This design was run with a modified .lib file in place of the original IHP SG13G2 PDK's. Gate delays, capacitances and power were changed (see the excerpt below), so these are not the results of the original IHP SG13G2. The PDK's .lef, .gds and wire RC files are unchanged.

File: src/rtl/poisson_array.sv
// Time-multiplexed Poisson spike source: one channel evaluated per cycle after tick, spikes emitted as AER events.
// Each spike costs one cycle plus however long spike_ready stays low; the scan stalls while an event is pending.
module poisson_array #(
  parameter int                    N_CH           = 16,
  parameter int                    ACTIVITY_LEN   = 9,
  parameter int                    REFRACTORY_LEN = 4,
  parameter int                    REFRACTORY_PER = 4,
  parameter int                    SHIFT          = 4,
  parameter int                    LFSR_LEN       = 16,
  parameter logic [LFSR_LEN-1:0]   LFSR_SEED      = 16'hACE1,
  parameter int                    CH_W           = $clog2(N_CH)
) (
  input  logic                    clk,
  input  logic                    reset,
  input  logic                    tick,
  input  logic                    wr_en,
  input  logic [CH_W-1:0]         wr_addr,
  input  logic [ACTIVITY_LEN-1:0] wr_activity,
  output logic                    busy,
  output logic                    spike_valid,
  input  logic                    spike_ready,
  output logic [CH_W-1:0]         spike_addr,
  output logic                    done,
  output logic                    overrun
);

  localparam int CMP_W = (ACTIVITY_LEN + SHIFT > LFSR_LEN) ? ACTIVITY_LEN + SHIFT : LFSR_LEN;

  typedef enum logic [1:0] {IDLE, SCAN, EMIT} state_t;

  state_t                    state;
  logic [ACTIVITY_LEN-1:0]   act  [N_CH];
  logic [REFRACTORY_LEN-1:0] refr [N_CH];
  logic [LFSR_LEN-1:0]       lfsr;
  logic [LFSR_LEN-1:0]       lfsr_next;
  logic [CH_W-1:0]           ch;
  logic                      last_ch;
  logic [CMP_W-1:0]          act_scaled;
  logic [CMP_W-1:0]          lfsr_ext;
  logic                      spike;

  // Reads the pre-write activity, so a same-cycle write to ch only affects later scans.
  always_comb begin
    act_scaled = CMP_W'(act[ch]) << SHIFT;
    lfsr_ext   = CMP_W'(lfsr);
    spike      = (act_scaled >= lfsr_ext) && (refr[ch] == '0);
    lfsr_next  = {lfsr[LFSR_LEN-2:0], lfsr[15] ^ lfsr[13] ^ lfsr[12] ^ lfsr[10]};
    last_ch    = (ch == CH_W'(N_CH - 1));
  end

  assign busy = (state != IDLE);

  always_ff @(posedge clk) begin
    if (reset) begin
      for (int i = 0; i < N_CH; i++) act[i] <= '0;
    end else if (wr_en) begin
      act[wr_addr] <= wr_activity;
    end
  end

  always_ff @(posedge clk) begin
    if (reset) begin
      state       <= IDLE;
      ch          <= '0;
      lfsr        <= LFSR_SEED;
      spike_valid <= 1'b0;
      spike_addr  <= '0;
      done        <= 1'b0;
      overrun     <= 1'b0;
      for (int i = 0; i < N_CH; i++) refr[i] <= '0;
    end else begin
      done <= 1'b0;
      if (tick && state != IDLE) overrun <= 1'b1;
      case (state)
        IDLE: begin
          if (tick) begin
            ch    <= '0;
            state <= SCAN;
          end
        end
        SCAN: begin
          lfsr <= lfsr_next;
          if (spike) begin
            refr[ch]    <= REFRACTORY_LEN'(REFRACTORY_PER);
            spike_valid <= 1'b1;
            spike_addr  <= ch;
            state       <= EMIT;
          end else begin
            if (refr[ch] != '0) refr[ch] <= refr[ch] - REFRACTORY_LEN'(1);
            if (last_ch) begin
              state <= IDLE;
              done  <= 1'b1;
            end else begin
              ch <= ch + CH_W'(1);
            end
          end
        end
        EMIT: begin
          if (spike_ready) begin
            spike_valid <= 1'b0;
            if (last_ch) begin
              state <= IDLE;
              done  <= 1'b1;
            end else begin
              ch    <= ch + CH_W'(1);
              state <= SCAN;
            end
          end
        end
        default: state <= IDLE;
      endcase
    end
  end

endmodule

File: config.mk
export PLATFORM = ihp-sg13g2
export DESIGN_NAME = poisson_array
export DESIGN_NICKNAME = d
export VERILOG_FILES = /design/src/rtl/poisson_array.sv
export SDC_FILE = /design/constraint.sdc
export NUM_CORES = 1
export LEC_CHECK = 0
export BUFFER_PORTS_ARGS = -buffer_cell sg13g2_buf_2
export CAP_MARGIN = 25
export CORE_UTILIZATION = 43
export DETAILED_ROUTE_END_ITERATION = 8
export LIB_FILES = /design/modified/sg13g2_stdcell_typ_1p20V_25C.lib
export REMOVE_ABC_BUFFERS = 1
export SYNTH_ARGS = -nofsm -noshare
export SYNTH_HDL_FRONTEND = slang
export SYNTH_SLANG_ARGS = --single-unit
File: constraint.sdc
create_clock -name clk -period 1.94 [get_ports clk]
set_input_delay 0.388 -clock clk [delete_from_list [all_inputs] [get_ports clk]]
set_output_delay 0.388 -clock clk [all_outputs]
set_load 0.005 [all_outputs]
File: ihp-sg13g2_excerpts/config.mk
# From ihp-sg13g2/config.mk (excerpt)
# A value set with ?= is a default, which the design's own settings replace.
export DONT_USE_CELLS += \
sg13g2_lgcp_1 \
sg13g2_sighold \
sg13g2_slgcp_1 \
sg13g2_dfrbp_2
export IO_PLACER_V ?= Metal2
export IO_PLACER_H ?= Metal3
export CORE_MARGIN ?= 17.5
export PLACE_DENSITY ?= 0.65
export MIN_ROUTING_LAYER    ?= Metal2
export MAX_ROUTING_LAYER    ?= Metal5
File: ihp-sg13g2_excerpts/tech.lef
# From ihp-sg13g2/lef/sg13g2_tech.lef (excerpt)
LAYER Metal2
  TYPE ROUTING ;
  DIRECTION VERTICAL ;
  PITCH 0.48 ;
  WIDTH 0.20 ;
END Metal2
LAYER Metal3
  TYPE ROUTING ;
  DIRECTION HORIZONTAL ;
  PITCH 0.42 ;
  WIDTH 0.20 ;
END Metal3
LAYER Metal4
  TYPE ROUTING ;
  DIRECTION VERTICAL ;
  PITCH 0.48 ;
  WIDTH 0.20 ;
END Metal4
LAYER Metal5
  TYPE ROUTING ;
  DIRECTION HORIZONTAL ;
  PITCH 0.42 ;
  WIDTH 0.20 ;
END Metal5
# From ihp-sg13g2/lef/sg13g2_stdcell.lef (excerpt)
SITE CoreSite
  CLASS CORE ;
  SIZE 0.48 BY 3.78 ;
END CoreSite
File: ihp-sg13g2_excerpts/setRC.tcl
# From ihp-sg13g2/setRC.tcl (excerpt)
# kohm/um and pF/um, for estimates until the routed wires are extracted.
set_layer_rc -layer Metal2 -resistance 2.53519E-03 -capacitance 1.69121E-04
set_layer_rc -layer Metal3 -resistance 1.54329E-03 -capacitance 1.82832E-04
set_layer_rc -layer Metal4 -resistance 6.31424E-04 -capacitance 1.66454E-04
set_layer_rc -layer Metal5 -resistance 6.84051E-04 -capacitance 8.57431E-05
set_wire_rc -signal -resistance 2.07259E-03 -capacitance 1.73072E-04
set_wire_rc -clock -resistance 2.48603E-03 -capacitance 1.44812E-04
File: ihp-sg13g2_excerpts/modified/cells.lib
/* modified .lib (not the original values) */
/* Excerpt of the modified library that the flow read. It holds, for a selection of cell families,
   the type with the most instances after synthesis of run 1. Some cells of the worst setup path
   after synthesis of run 1 are included. Some of that path's arcs have their delay table, with only
   the index points near the path's slews and loads. Of an arc's conditions, only those that set its
   delay on the path are kept. Further tables are examples, with their first few index points only.
   Other cells, attributes and tables are omitted. */
/* /design/modified/sg13g2_stdcell_typ_1p20V_25C.lib (modified) */
library (sg13g2_stdcell_typ_1p20V_25C) {
  delay_model : table_lookup;
  capacitive_load_unit (1,pf);
  leakage_power_unit : "1pW";
  time_unit : "1ns";
  voltage_unit : "1V";
  nom_voltage : 1.2;
  power_lut_template (POWER_7x7ds1) {
    variable_1 : input_transition_time;
    variable_2 : total_output_net_capacitance;
  }
  lu_table_template (TIMING_DELAY_7x7ds1) {
    variable_1 : input_net_transition;
    variable_2 : total_output_net_capacitance;
  }
  power_lut_template (passive_POWER_7x1ds1) {
    variable_1 : input_transition_time;
  }
  cell (sg13g2_a21oi_1) {
    area : 9.072;
    cell_leakage_power : 60.6728;
    pin (Y) {
      direction : "output";
      function : "!((A1*A2)+B1)";
      max_capacitance : 0.3;
      timing () {
        related_pin : "B1";
        timing_sense : negative_unate;
        timing_type : combinational;
        when : "(A1 * !A2)";
        cell_rise (TIMING_DELAY_7x7ds1) {
          index_1 ("0.0186, 0.0966");
          index_2 ("0.001, 0.0234");
          values ( \
            "0.0393841, 0.158315", \
            "0.063612, 0.189676" \
          );
        }
      }
    }
    pin (A1) {
      direction : "input";
      capacitance : 0.00295364;
    }
    pin (A2) {
      direction : "input";
      capacitance : 0.0029885;
    }
    pin (B1) {
      direction : "input";
      capacitance : 0.00282072;
    }
  }
  cell (sg13g2_and2_1) {
    area : 9.072;
    cell_leakage_power : 74.3094;
    pin (X) {
      direction : "output";
      function : "(A*B)";
      max_capacitance : 0.3;
      timing () {
        related_pin : "A";
        timing_sense : positive_unate;
        timing_type : combinational;
        cell_rise (TIMING_DELAY_7x7ds1) {
          index_1 ("0.0186, 0.0966");
          index_2 ("0.001, 0.0234, 0.039");
          values ( \
            "0.0729272, 0.14859, 0.196664", \
            "0.108336, 0.18507, 0.233059" \
          );
        }
      }
    }
    pin (A) {
      direction : "input";
      capacitance : 0.00203405;
    }
    pin (B) {
      direction : "input";
      capacitance : 0.0020289;
    }
  }
  cell (sg13g2_buf_1) {
    area : 7.2576;
    cell_leakage_power : 94.8726;
    pin (X) {
      direction : "output";
      function : "A";
      max_capacitance : 0.3;
    }
    pin (A) {
      direction : "input";
      capacitance : 0.00199178;
    }
  }
  cell (sg13g2_buf_8) {
    area : 23.5872;
    pin (X) {
      direction : "output";
      function : "A";
      max_capacitance : 2.4;
      timing () {
        related_pin : "A";
        timing_sense : positive_unate;
        timing_type : combinational;
        cell_rise (TIMING_DELAY_7x7ds1) {
          index_1 ("0.0186, 0.0966, 0.174");
          index_2 ("0.001, 0.1872, 0.312");
          values ( \
            "0.049166, 0.113266, 0.151869", \
            "0.0824371, 0.147572, 0.186043", \
            "0.104083, 0.170945, 0.209334" \
          );
        }
      }
    }
    pin (A) {
      direction : "input";
      capacitance : 0.00753789;
    }
  }
  cell (sg13g2_dfrbpq_1) {
    area : 48.9888;
    cell_leakage_power : 525.831;
    pin (Q) {
      direction : "output";
      function : "IQ";
      max_capacitance : 0.3;
      timing () {
        related_pin : "CLK";
        timing_sense : non_unate;
        timing_type : rising_edge;
        cell_rise (TIMING_DELAY_7x7ds1) {
          index_1 ("0.0186, 0.0966");
          index_2 ("0.001, 0.0234");
          values ( \
            "0.104729, 0.148443", \
            "0.129902, 0.174" \
          );
        }
      }
    }
    pin (CLK) {
      direction : "input";
      capacitance : 0.00252041;
      internal_power () {
        rise_power (passive_POWER_7x1ds1) {
          index_1 ("0.0186, 0.0966, 0.174");
          values ( \
            "0.00718042, 0.00692933, 0.00694648" \
          );
        }
      }
    }
    pin (D) {
      direction : "input";
      capacitance : 0.00129185;
    }
    pin (RESET_B) {
      direction : "input";
      capacitance : 0.00462886;
    }
    ff (IQ,IQN) {
      clear : "RESET_B'";
      clocked_on : "CLK";
      next_state : "D";
    }
  }
  cell (sg13g2_inv_1) {
    area : 5.4432;
    cell_leakage_power : 44.1022;
    pin (Y) {
      direction : "output";
      function : "!(A)";
      max_capacitance : 0.3;
      timing () {
        related_pin : "A";
        timing_sense : negative_unate;
        timing_type : combinational;
        cell_rise (TIMING_DELAY_7x7ds1) {
          index_1 ("0.0186, 0.0966, 0.174");
          index_2 ("0.001, 0.0234, 0.039");
          values ( \
            "0.0143953, 0.0594278, 0.0896959", \
            "0.0278834, 0.0891653, 0.120639", \
            "0.0346215, 0.112721, 0.147866" \
          );
        }
      }
    }
    pin (A) {
      direction : "input";
      capacitance : 0.00246601;
    }
  }
  cell (sg13g2_mux2_1) {
    area : 18.144;
    cell_leakage_power : 211.852;
    pin (X) {
      direction : "output";
      function : "(!S*A0)+(S*A1)";
      max_capacitance : 0.3;
      internal_power () {
        related_pin : "S";
        rise_power (POWER_7x7ds1) {
          index_1 ("0.0186, 0.0966, 0.174");
          index_2 ("0.001, 0.0234");
          values ( \
            "0.00880447, 0.00917365", \
            "0.00871587, 0.00906633", \
            "0.0086856, 0.00896739" \
          );
        }
      }
    }
    pin (A0) {
      direction : "input";
      capacitance : 0.00250249;
    }
    pin (A1) {
      direction : "input";
      capacitance : 0.00259615;
    }
    pin (S) {
      direction : "input";
      capacitance : 0.00454528;
    }
  }
  cell (sg13g2_mux4_1) {
    area : 38.1024;
    pin (X) {
      direction : "output";
      function : "(A0*(!S0*!S1))+(A1*(S0*!S1))+(A2*(!S0*S1))+(A3*(S0*S1))";
      max_capacitance : 0.3;
      timing () {
        related_pin : "S0";
        timing_sense : negative_unate;
        timing_type : combinational;
        when : "(A2 * !A3 * S1)";
        cell_fall (TIMING_DELAY_7x7ds1) {
          index_1 ("0.0186, 0.0966");
          index_2 ("0.001, 0.0234, 0.039");
          values ( \
            "0.21237, 0.300599, 0.344445", \
            "0.255527, 0.343602, 0.387566" \
          );
        }
      }
    }
    pin (A0) {
      direction : "input";
      capacitance : 0.00250416;
    }
    pin (A1) {
      direction : "input";
      capacitance : 0.00248377;
    }
    pin (A2) {
      direction : "input";
      capacitance : 0.00250295;
    }
    pin (A3) {
      direction : "input";
      capacitance : 0.00255853;
    }
    pin (S0) {
      direction : "input";
      capacitance : 0.0074239;
    }
    pin (S1) {
      direction : "input";
      capacitance : 0.00451624;
    }
  }
  cell (sg13g2_nand2_1) {
    area : 7.2576;
    cell_leakage_power : 45.4975;
    pin (Y) {
      direction : "output";
      function : "!(A*B)";
      max_capacitance : 0.3;
    }
    pin (A) {
      direction : "input";
      capacitance : 0.0024819;
    }
    pin (B) {
      direction : "input";
      capacitance : 0.00256118;
    }
  }
  cell (sg13g2_nand3_1) {
    area : 9.072;
    pin (Y) {
      direction : "output";
      function : "!(A*B*C)";
      max_capacitance : 0.3;
      timing () {
        related_pin : "C";
        timing_sense : negative_unate;
        timing_type : combinational;
        cell_fall (TIMING_DELAY_7x7ds1) {
          index_1 ("0.0186, 0.0966");
          index_2 ("0.001, 0.0234");
          values ( \
            "0.0714389, 0.240641", \
            "0.103616, 0.279704" \
          );
        }
      }
    }
    pin (A) {
      direction : "input";
      capacitance : 0.0024766;
    }
    pin (B) {
      direction : "input";
      capacitance : 0.00258816;
    }
    pin (C) {
      direction : "input";
      capacitance : 0.00256209;
    }
  }
  cell (sg13g2_nor2_2) {
    area : 10.8864;
    pin (Y) {
      direction : "output";
      function : "!(A+B)";
      max_capacitance : 0.3;
      timing () {
        related_pin : "B";
        timing_sense : negative_unate;
        timing_type : combinational;
        cell_rise (TIMING_DELAY_7x7ds1) {
          index_1 ("0.0186, 0.0966");
          index_2 ("0.001, 0.0234");
          values ( \
            "0.0254699, 0.0814401", \
            "0.0422996, 0.109258" \
          );
        }
      }
    }
    pin (A) {
      direction : "input";
      capacitance : 0.00493282;
    }
    pin (B) {
      direction : "input";
      capacitance : 0.00476367;
    }
  }
  cell (sg13g2_nor2b_1) {
    area : 9.072;
    cell_leakage_power : 69.0367;
    pin (Y) {
      direction : "output";
      function : "!(A+!B_N)";
      max_capacitance : 0.3;
    }
    pin (A) {
      direction : "input";
      capacitance : 0.00248496;
    }
    pin (B_N) {
      direction : "input";
      capacitance : 0.00192604;
    }
  }
  cell (sg13g2_o21ai_1) {
    area : 9.072;
    cell_leakage_power : 113.976;
    pin (Y) {
      direction : "output";
      function : "!((A1+A2)*B1)";
      max_capacitance : 0.3;
      timing () {
        related_pin : "A1";
        timing_sense : negative_unate;
        timing_type : combinational;
        cell_rise (TIMING_DELAY_7x7ds1) {
          index_1 ("0.0186, 0.0966, 0.174");
          index_2 ("0.001, 0.0234, 0.039");
          values ( \
            "0.0701836, 0.234808, 0.347533", \
            "0.100116, 0.268834, 0.381856", \
            "0.119578, 0.297953, 0.411389" \
          );
        }
      }
      internal_power () {
        related_pin : "B1";
        rise_power (POWER_7x7ds1) {
          index_1 ("0.0186, 0.0966, 0.174");
          index_2 ("0.001, 0.0234, 0.039");
          values ( \
            "0.00108747, 0.00141724, 0.00141235", \
            "0.000988987, 0.00126568, 0.00129071", \
            "0.0010842, 0.0011728, 0.00126035" \
          );
        }
      }
    }
    pin (A1) {
      direction : "input";
      capacitance : 0.00262981;
    }
    pin (A2) {
      direction : "input";
      capacitance : 0.00260567;
    }
    pin (B1) {
      direction : "input";
      capacitance : 0.00250351;
    }
  }
  cell (sg13g2_or2_1) {
    area : 9.072;
    cell_leakage_power : 70.0859;
    pin (X) {
      direction : "output";
      function : "(A+B)";
      max_capacitance : 0.3;
      timing () {
        related_pin : "B";
        timing_sense : positive_unate;
        timing_type : combinational;
        cell_fall (TIMING_DELAY_7x7ds1) {
          index_1 ("0.0186, 0.0966");
          index_2 ("0.001, 0.0234");
          values ( \
            "0.0920374, 0.161351", \
            "0.126235, 0.196474" \
          );
        }
      }
    }
    pin (A) {
      direction : "input";
      capacitance : 0.00244406;
    }
    pin (B) {
      direction : "input";
      capacitance : 0.00227415;
    }
  }
  cell (sg13g2_tiehi) {
    area : 7.2576;
    cell_leakage_power : 30.1944;
    pin (L_HI) {
      direction : "output";
      function : "1";
    }
  }
  cell (sg13g2_xnor2_1) {
    area : 14.5152;
    cell_leakage_power : 107.122;
    pin (Y) {
      direction : "output";
      function : "!(A^B)";
      max_capacitance : 0.3;
      timing () {
        related_pin : "A";
        timing_sense : non_unate;
        timing_type : combinational;
        cell_rise (TIMING_DELAY_7x7ds1) {
          index_1 ("0.0186, 0.0966");
          index_2 ("0.001, 0.0234");
          values ( \
            "0.0609236, 0.208785", \
            "0.0917703, 0.244813" \
          );
        }
      }
    }
    pin (A) {
      direction : "input";
      capacitance : 0.00573423;
    }
    pin (B) {
      direction : "input";
      capacitance : 0.00519008;
    }
  }
}
The following results are with the modified .lib, not the original.
# Cells and area after synthesis of run 1, for the excerpt's cell types
# lib_cell count area_um2
set synth_cells_by_type {}
lappend synth_cells_by_type {dfrbpq_1 241 11806.3}
lappend synth_cells_by_type {o21ai_1 161 1460.6}
lappend synth_cells_by_type {nand2_1 159 1154.0}
lappend synth_cells_by_type {buf_1 102 740.3}
lappend synth_cells_by_type {mux2_1 94 1705.5}
lappend synth_cells_by_type {nor2b_1 91 825.6}
lappend synth_cells_by_type {mux4_1 59 2248.0}
lappend synth_cells_by_type {a21oi_1 45 408.2}
lappend synth_cells_by_type {inv_1 18 98.0}
lappend synth_cells_by_type {and2_1 17 154.2}
lappend synth_cells_by_type {nand3_1 15 136.1}
lappend synth_cells_by_type {buf_8 10 235.9}
lappend synth_cells_by_type {or2_1 7 63.5}
lappend synth_cells_by_type {xnor2_1 3 43.5}
lappend synth_cells_by_type {nor2_2 1 10.9}
lappend synth_cells_by_type {tiehi 1 7.3}
lappend synth_cells_by_type {{other types (20)} 270 2627.2}
lappend synth_cells_by_type {total 1294 23725.0}

# Slew, load and delay along the worst setup path after synthesis of run 1
# Ideal clock, no wire load.
dict set report synth_path_start {
  path_type {register to register}
  launch_clock_arrival_ns 0.0000
}
# lib_cell pins edge_in_out in_slew_ns load_cap_pF arc_delay_ns
set synth_arcs {}
lappend synth_arcs {dfrbpq_1 {CLK -> Q} {rise -> rise} 0.0000 0.0077 0.1117}
lappend synth_arcs {buf_8 {A -> X} {rise -> rise} 0.0286 0.0818 0.0813}
lappend synth_arcs {buf_8 {A -> X} {rise -> rise} 0.0473 0.0756 0.0873}
lappend synth_arcs {mux4_1 {S0 -> X} {rise -> fall} 0.0452 0.0025 0.2331}
lappend synth_arcs {mux4_1 {A3 -> X} {fall -> fall} 0.0404 0.0153 0.2528}
lappend synth_arcs {or3_1 {B -> X} {fall -> fall} 0.0830 0.0066 0.1822}
lappend synth_arcs {or2_1 {B -> X} {fall -> fall} 0.0486 0.0098 0.1327}
lappend synth_arcs {a21oi_1 {B1 -> Y} {fall -> rise} 0.0514 0.0027 0.0586}
lappend synth_arcs {nand3_1 {C -> Y} {rise -> fall} 0.0487 0.0031 0.1001}
lappend synth_arcs {buf_4 {A -> X} {fall -> fall} 0.0688 0.0247 0.0908}
lappend synth_arcs {nor2_2 {B -> Y} {fall -> rise} 0.0309 0.0184 0.0728}
lappend synth_arcs {mux2_1 {S -> X} {rise -> fall} 0.0789 0.0013 0.1802}
dict set report synth_capture {
  arrival_time_ns 1.5837
  t_required_ns 1.8579
  setup_slack_ns 0.2742
}

The following results are with the modified .lib, not the original.
==> impl_results.md, run 1 <==
- Status: finished, final reports clean
- Aggregate global-route resource usage: 0.0794
- Synth area leader: dfrbpq_1
- Synth Cell Area: 23700 um2
- Highest-count cells in the layout ignoring fill and taps: 241 x tiehi, 238 x dfrbpq_1, 161 x o21ai_1
- Max-cap viol count: 0
- Number of buffers added on ports: 25
- Mux share of post-synthesis cell area: 0.167
- Period minus WS final: 1.91 ns
- Routed vias: 9727
- Rel. slew slack: 0.879
- I/O Pins: 26
- Root buffer cell: buf_8
- Worst Tran Pin Value: 0.302 ns
- CP max-delay cell: mux4_1
- Max Slew Vio Count: 0
- Die Height: 270 um
- Worst reg2reg path depth: 14
- TritonCTS Sinks: 241
- Final TNS setup: 0 ns
- Die W: 270 um
- CP bufs+invs: 6
- Crit Path Class: flop to flop
- Area growth syn-to-layout: 19.7%
- Peak supply drop: 7.05 mV
- Arrival time worst endpoint: 2.07 ns
- Gpl congestion: 0.467
- Post-Syn Instances: 1294
- Synth top area cells: dfrbpq_1 50%, mux4_1 9.5%, mux2_1 7.2%, o21ai_1 6.2%, nand2b_1 5.6%
- Final Setup Violations: 0
- Clock latency on the worst-skew pair: 0.25 ns
- HPWL after detailed placement: 33.4 mm
- Clock slew at reported path FFs: 0.02 ns
- TritonCTS clock tree: built
- Register area: 11800 um2
- DRC: 0
- Max-fanout violation count: 0
- Final Cycle Share: 0.986
- Final #Nets: 1691
- Crit path max-delay family: simple AND/OR/NAND/NOR gates
- WP data required: 2.10 ns
- Avg WL per Cell: 26.5 um
- Row count: 61
- Number of H-tree levels: 3
- Post-DRT Antenna Nets: 0
- Pwr dens: 283 nW/um2
- Max incr delay on CP: 0.23 ns
- Yosys cell types: 36
- Layout Skew: 0.00637 ns
- Compound-Gate Fraction of Synth Area: 0.0843
- # Taps: 0
- Pin count of the biggest net entering global routing: 9
- CP Depth: 14
- RSZ-0062 raised after global routing: yes
- Crit path top cell by count: buf_2
- First-pass GRT wire length: 68.5 mm
- Core ar.: 54000 um2
- Proportion of layout cells with a drive suffix above 1: 0.0944
- Antenna fix cells: 0
- Initial Utilization: 0.439
- Largest family of logic cells by synthesized area: simple AND/OR/NAND/NOR gates
- CTS Hold Buffers Added: 0
- CP max FO: 8
- Syn Area/Cell: 18.3 um2
- Peak Freq: 0.523 GHz
- Footprint of the multi-input gates: 10600 um2
- Setup crit start kind: flop
- CP Cell Sequence: buf_16 -> buf_8 -> buf_2 -> mux4_1 -> mux4_1 -> or3_1 -> or2_1 -> a21oi_2 -> nand3_1 -> buf_4 -> buf_2 -> and2_1 -> a221oi_1 -> buf_2
- Drt total wl: 44.4 mm
- Antenna violations before repair: 0
- XOR/XNOR share of the synthesized area: 0.00245
- Synth warnings: 1
- Vias/cell: 5.81
- Initial drt markers: 524
- Clk buf depth: 3
- Seq cells post-synth: 241
- Die Area: 72800 um2
- Worst hold start: overrun
- Leakage power total: 1030 nW
- Final hold violation count: 0
- R2R Setup Slk: 0.03 ns
- Yosys top cell area share: 0.498
- Vias in the first global route: 10004
- TritonCTS buffer count: 40
- Fillers: 2968
- Total gr overflow: 0
- Post-synthesis simple-gate area fraction: 0.190
- Worst hold endpoint: overrun
- Sequential area share after synthesis: 0.498
- Tightest Hold Check Type: flop to flop
- Non-filler cells, final: 1674
- Hold depth: 2
- Inst Count DP: 1609
- Crit. End Element: flop
- Commonest non-fill, non-tap cell in the layout: tiehi
- 1st-pass router iterations: 4
metal layers:
layer   wire [um]  vias to the layer above  part of all wire  global-route usage
Metal1          -                     5173                 -                   -
Metal2      23800                     4422              0.54               0.196
Metal5          0                        -                 0                   0
Metal3      19800                      132              0.45               0.128
Metal4        824                        0             0.019            0.000118
synth_stat cells:
library cell	n
a21o_1	4
a21oi_1	45
a221oi_1	4
a22oi_1	2
and2_1	17
and3_1	4
buf_1	102
buf_16	2
buf_2	15
buf_4	6
buf_8	10
dfrbpq_1	241
inv_1	18
inv_2	2
mux2_1	94
mux4_1	59
nand2_1	159
nand2_2	3
nand2b_1	146
nand2b_2	1
nand3_1	15
nand3b_1	2
nand4_1	11
nor2_1	42
nor2_2	1
nor2b_1	91
nor3_1	13
nor4_1	6
nor4_2	2
o21ai_1	161
or2_1	7
or3_1	2
or4_1	2
tiehi	1
xnor2_1	3
xor2_1	1
cells by family (layout without fill, tap and decap cells):
kind of cell              after synthesis  count (layout)
and+or+nand+nor                       524             524
xor gates and xnor gates                4               4
AOI/OAI and AO/OA                     216             216
other                                   1             241
DFF                                   241             241
muxes                                 153             153
buffers and inverters                 155             295
through the flow:
stage,worst slack [ns],power [mW],area (um2),hold slack (ns),util
3_5_place_dp,-0.0671,4.90,26200,0.204,0.484
6_report,0.0279,8.02,28400,0.203,0.526
3_3_place_gp,-0.0717,4.89,26200,0.190,0.484
4_1_cts,0.000298,8.05,27900,0.207,0.517
2_1_floorplan,-0.824,4.73,24200,0.185,-
5_1_grt,-0.0951,8.31,28400,0.218,0.526
where the power goes:
group / switching [mW] / total (mW) / internal (mW)
registers: 0.0271 / 4.45 / 4.42
clock network: 1.39 / 3.14 / 1.74
logic: 0.250 / 0.437 / 0.187
cell type report:
type,instances,share of cell area
Tie cell,241,0.0616
Inverter,20,0.00428
Clock inverter,1,0.000192
Sequential cell,241,0.416
Clock buffer,42,0.0602
Multi-Input combinational cell,897,0.373
Timing Repair Buffer,232,0.0850
worst max-delay path by stage:
stage / startpoint / to / slack, ns
2_1_floorplan: flop / refr[11][0] / -0.82
3_3_place_gp: flop / refr[5][2] / -0.07
3_5_place_dp: flop / refr[6][0] / -0.07
4_1_cts: flop / refr[6][0] / 0.0003
5_1_grt: flop / flop / -0.1
6_report: flop / flop / 0.03
tightest hold or removal path, cell delays in order (launching register included):
cell      delay [ns]
dfrbpq_1        0.12
a21oi_1         0.04
nor2_1          0.02
flip-flops by register name (all words and copies together) (netlist names), named ones only:
| name | flops |
|---|---|
| refr | 64 |
| done | 1 |
| state | 2 |
| overrun | 1 |
| act | 144 |
| ch | 4 |
| spike_addr | 4 |
| lfsr | 16 |
| spike_valid | 1 |
what timing repair did:
action                                  4_1_cts  5_1_grt
endpoints found under the setup margin       59       79
resized for setup                             8       38
pin swaps                                     5       38
setup buffers                                 1       22
Note: power is estimated with default switching activity, not from simulation.
==> inputs of run 2 (changes only) <==
--- a/config.mk
+++ b/config.mk
@@ -10,6 +10,7 @@
 export CORE_UTILIZATION = 43
 export DETAILED_ROUTE_END_ITERATION = 8
 export LIB_FILES = /design/modified/sg13g2_stdcell_typ_1p20V_25C.lib
+export MAX_ROUTING_LAYER = Metal4
 export REMOVE_ABC_BUFFERS = 1
 export SYNTH_ARGS = -nofsm -noshare
 export SYNTH_HDL_FRONTEND = slang
The following results are with the modified .lib, not the original.
==> run 2 against run 1 <==
Critical path depth shrank 1. Die area unchanged. Final cell count about the same. Combinational power is essentially flat. Clock-buffer cell count unchanged. Wire length hardly changed. Sequential power about the same. Register-to-register slack about the same. Clock skew barely moved. Worst setup slack improved by 0.0035 ns. Non-clock buffer count shrank 1. Largest cell class unchanged. Highest routed layer unchanged.
==> impl_results.md, run 2 (synthesis results as in run 1) <==
- CP bufs+invs: 5
- Status: finished, final reports clean
- Clock slew at reported path FFs: 0.02 ns
- Arrival time worst endpoint: 2.05 ns
- Area growth syn-to-layout: 19.7%
- CP max-delay cell: mux4_1
- First-pass GRT wire length: 68.7 mm
- CP Depth: 13
- Max incr delay on CP: 0.28 ns
- DP Area: 26200 um2
- Die Height: 270 um
- Clock latency on the worst-skew pair: 0.24 ns
- Total gr overflow: 0
- Hold slack: 0.204 ns
- Number of flip-flops in the largest register: 144
- Core ar.: 54000 um2
- Max-fanout violation count: 0
- RR Endpoint: ch[1]
- Largest registers: act (144), refr (64), lfsr (16)
- Routed vias: 9728
- Antenna fix cells: 0
- Drt total wl: 44.4 mm
- Row count: 61
- Commonest non-fill, non-tap cell in the layout: tiehi
- Max-cap viol count: 0
- Design Area, Final: 28400 um2
- Clk buf depth: 3
- Final TNS setup: 0 ns
- Register area: 11800 um2
- Peak supply drop: 6.72 mV
- Die W: 270 um
- Gpl congestion: 0.576
- Leakage power total: 1030 nW
- CP Cell Sequence: buf_16 -> buf_1 -> mux4_1 -> mux4_1 -> or3_1 -> or2_1 -> a21oi_2 -> nand3_1 -> buf_4 -> buf_8 -> and2_1 -> buf_1 -> a221oi_1
- I/O Pins: 26
- Initial drt markers: 565
- # Taps: 0
- Worst Tran Pin Value: 0.296 ns
- Final Cycle Share: 0.984
- Fillers: 2972
- Final hold violation count: 0
- Rel. slew slack: 0.882
- Pre-CTS setup slack: -0.0671 ns
- Root buffer cell: buf_8
- RSZ-0062 raised after global routing: yes
- Crit Path Class: flop to flop
- Number of H-tree levels: 3
- Final Setup Violations: 0
- Vias/cell: 5.81
- Worst reg2reg path depth: 13
- TritonCTS clock tree: built
- CP max FO: 8
- TritonCTS Sinks: 241
- Period minus WS final: 1.91 ns
- Final #Nets: 1690
- End of the critical path: ch[1]
- Layout Skew: 0.00610 ns
- Aggregate global-route resource usage: 0.110
- Proportion of layout cells with a drive suffix above 1: 0.0956
- Pwr dens: 282 nW/um2
- WP data required: 2.08 ns
- 1st-pass router iterations: 5
- Setup ws final: 0.0314 ns
- Footprint of the multi-input gates: 10600 um2
- TritonCTS buffer count: 40
- Die Area: 72800 um2
- Initial Utilization: 0.439
- Crit. End Element: flop
- Crit path max-delay family: simple AND/OR/NAND/NOR gates
- Highest-count cells in the layout ignoring fill and taps: 241 x tiehi, 238 x dfrbpq_1, 161 x o21ai_1
- CTS Hold Buffers Added: 0
- Max Slew Vio Count: 0
- Final core occ: 0.526
- R2R Setup Slk: 0.03 ns
- Setup crit start kind: flop
- HPWL after detailed placement: 33.4 mm
- Vias in the first global route: 10094
- Most flops, register: act
- DRC: 0
- Peak Freq: 0.524 GHz
- Antenna violations before repair: 0
- Post-DRT Antenna Nets: 0
- Pin count of the biggest net entering global routing: 9
- Avg WL per Cell: 26.5 um
- Number of buffers added on ports: 25
- Tightest Hold Check Type: flop to flop
run 2: cell count changes in the layout (fill, tap and decap cells not counted), sizes merged:
| cell | change |
|---|---|
| buf | -1 |
run 2: what timing repair did:
action | CTS | global route
pin swaps | 5 | 35
setup endpoints to repair | 59 | 79
setup buffers | 1 | 20
resized for setup | 8 | 41
run 2: routing by layer:
layer	vias to the layer above	wire length, um	GRT usage
Metal2	4390	23700	0.196
Metal1	5171	-	-
Metal3	167	19700	0.128
Metal4	0	920	0.000118
Metal5	-	0	-
run 2: worst min path at each step:
stage | startpoint | to | cells past startpoint
after floorplan | overrun | overrun | 2
after global placement | overrun | overrun | 2
after detailed placement | overrun | overrun | 2
after CTS | overrun | overrun | 2
after global routing | overrun | overrun | 2
final | overrun | overrun | 2
run 2: final cells by class:
class | count | area share
Clock buffer | 42 | 0.0602
Inverter | 20 | 0.00428
Multi-Input combinational cell | 897 | 0.373
Tie cell | 241 | 0.0616
Clock inverter | 1 | 0.000192
Timing Repair Buffer | 231 | 0.0852
Sequential cell | 241 | 0.416
run 2: report_power, final:
| part | switching [mW] | internal [mW] | total (mW) |
|---|---|---|---|
| Clock | 1.39 | 1.74 | 3.13 |
| Sequential | 0.0271 | 4.42 | 4.45 |
| Combinational | 0.248 | 0.187 | 0.435 |
run 2: worst min-delay path: stages (launching register included):
cell,delay [ns]
dfrbpq_1,0.12
a21oi_1,0.04
nor2_1,0.02
run 2: through the flow:
stage               power, mW  instances
finish                   8.02       1673
global route             8.31       1673
CTS                      8.05       1653
detailed placement       4.90       1609
global placement         4.89       1609
floorplan                4.73       1399
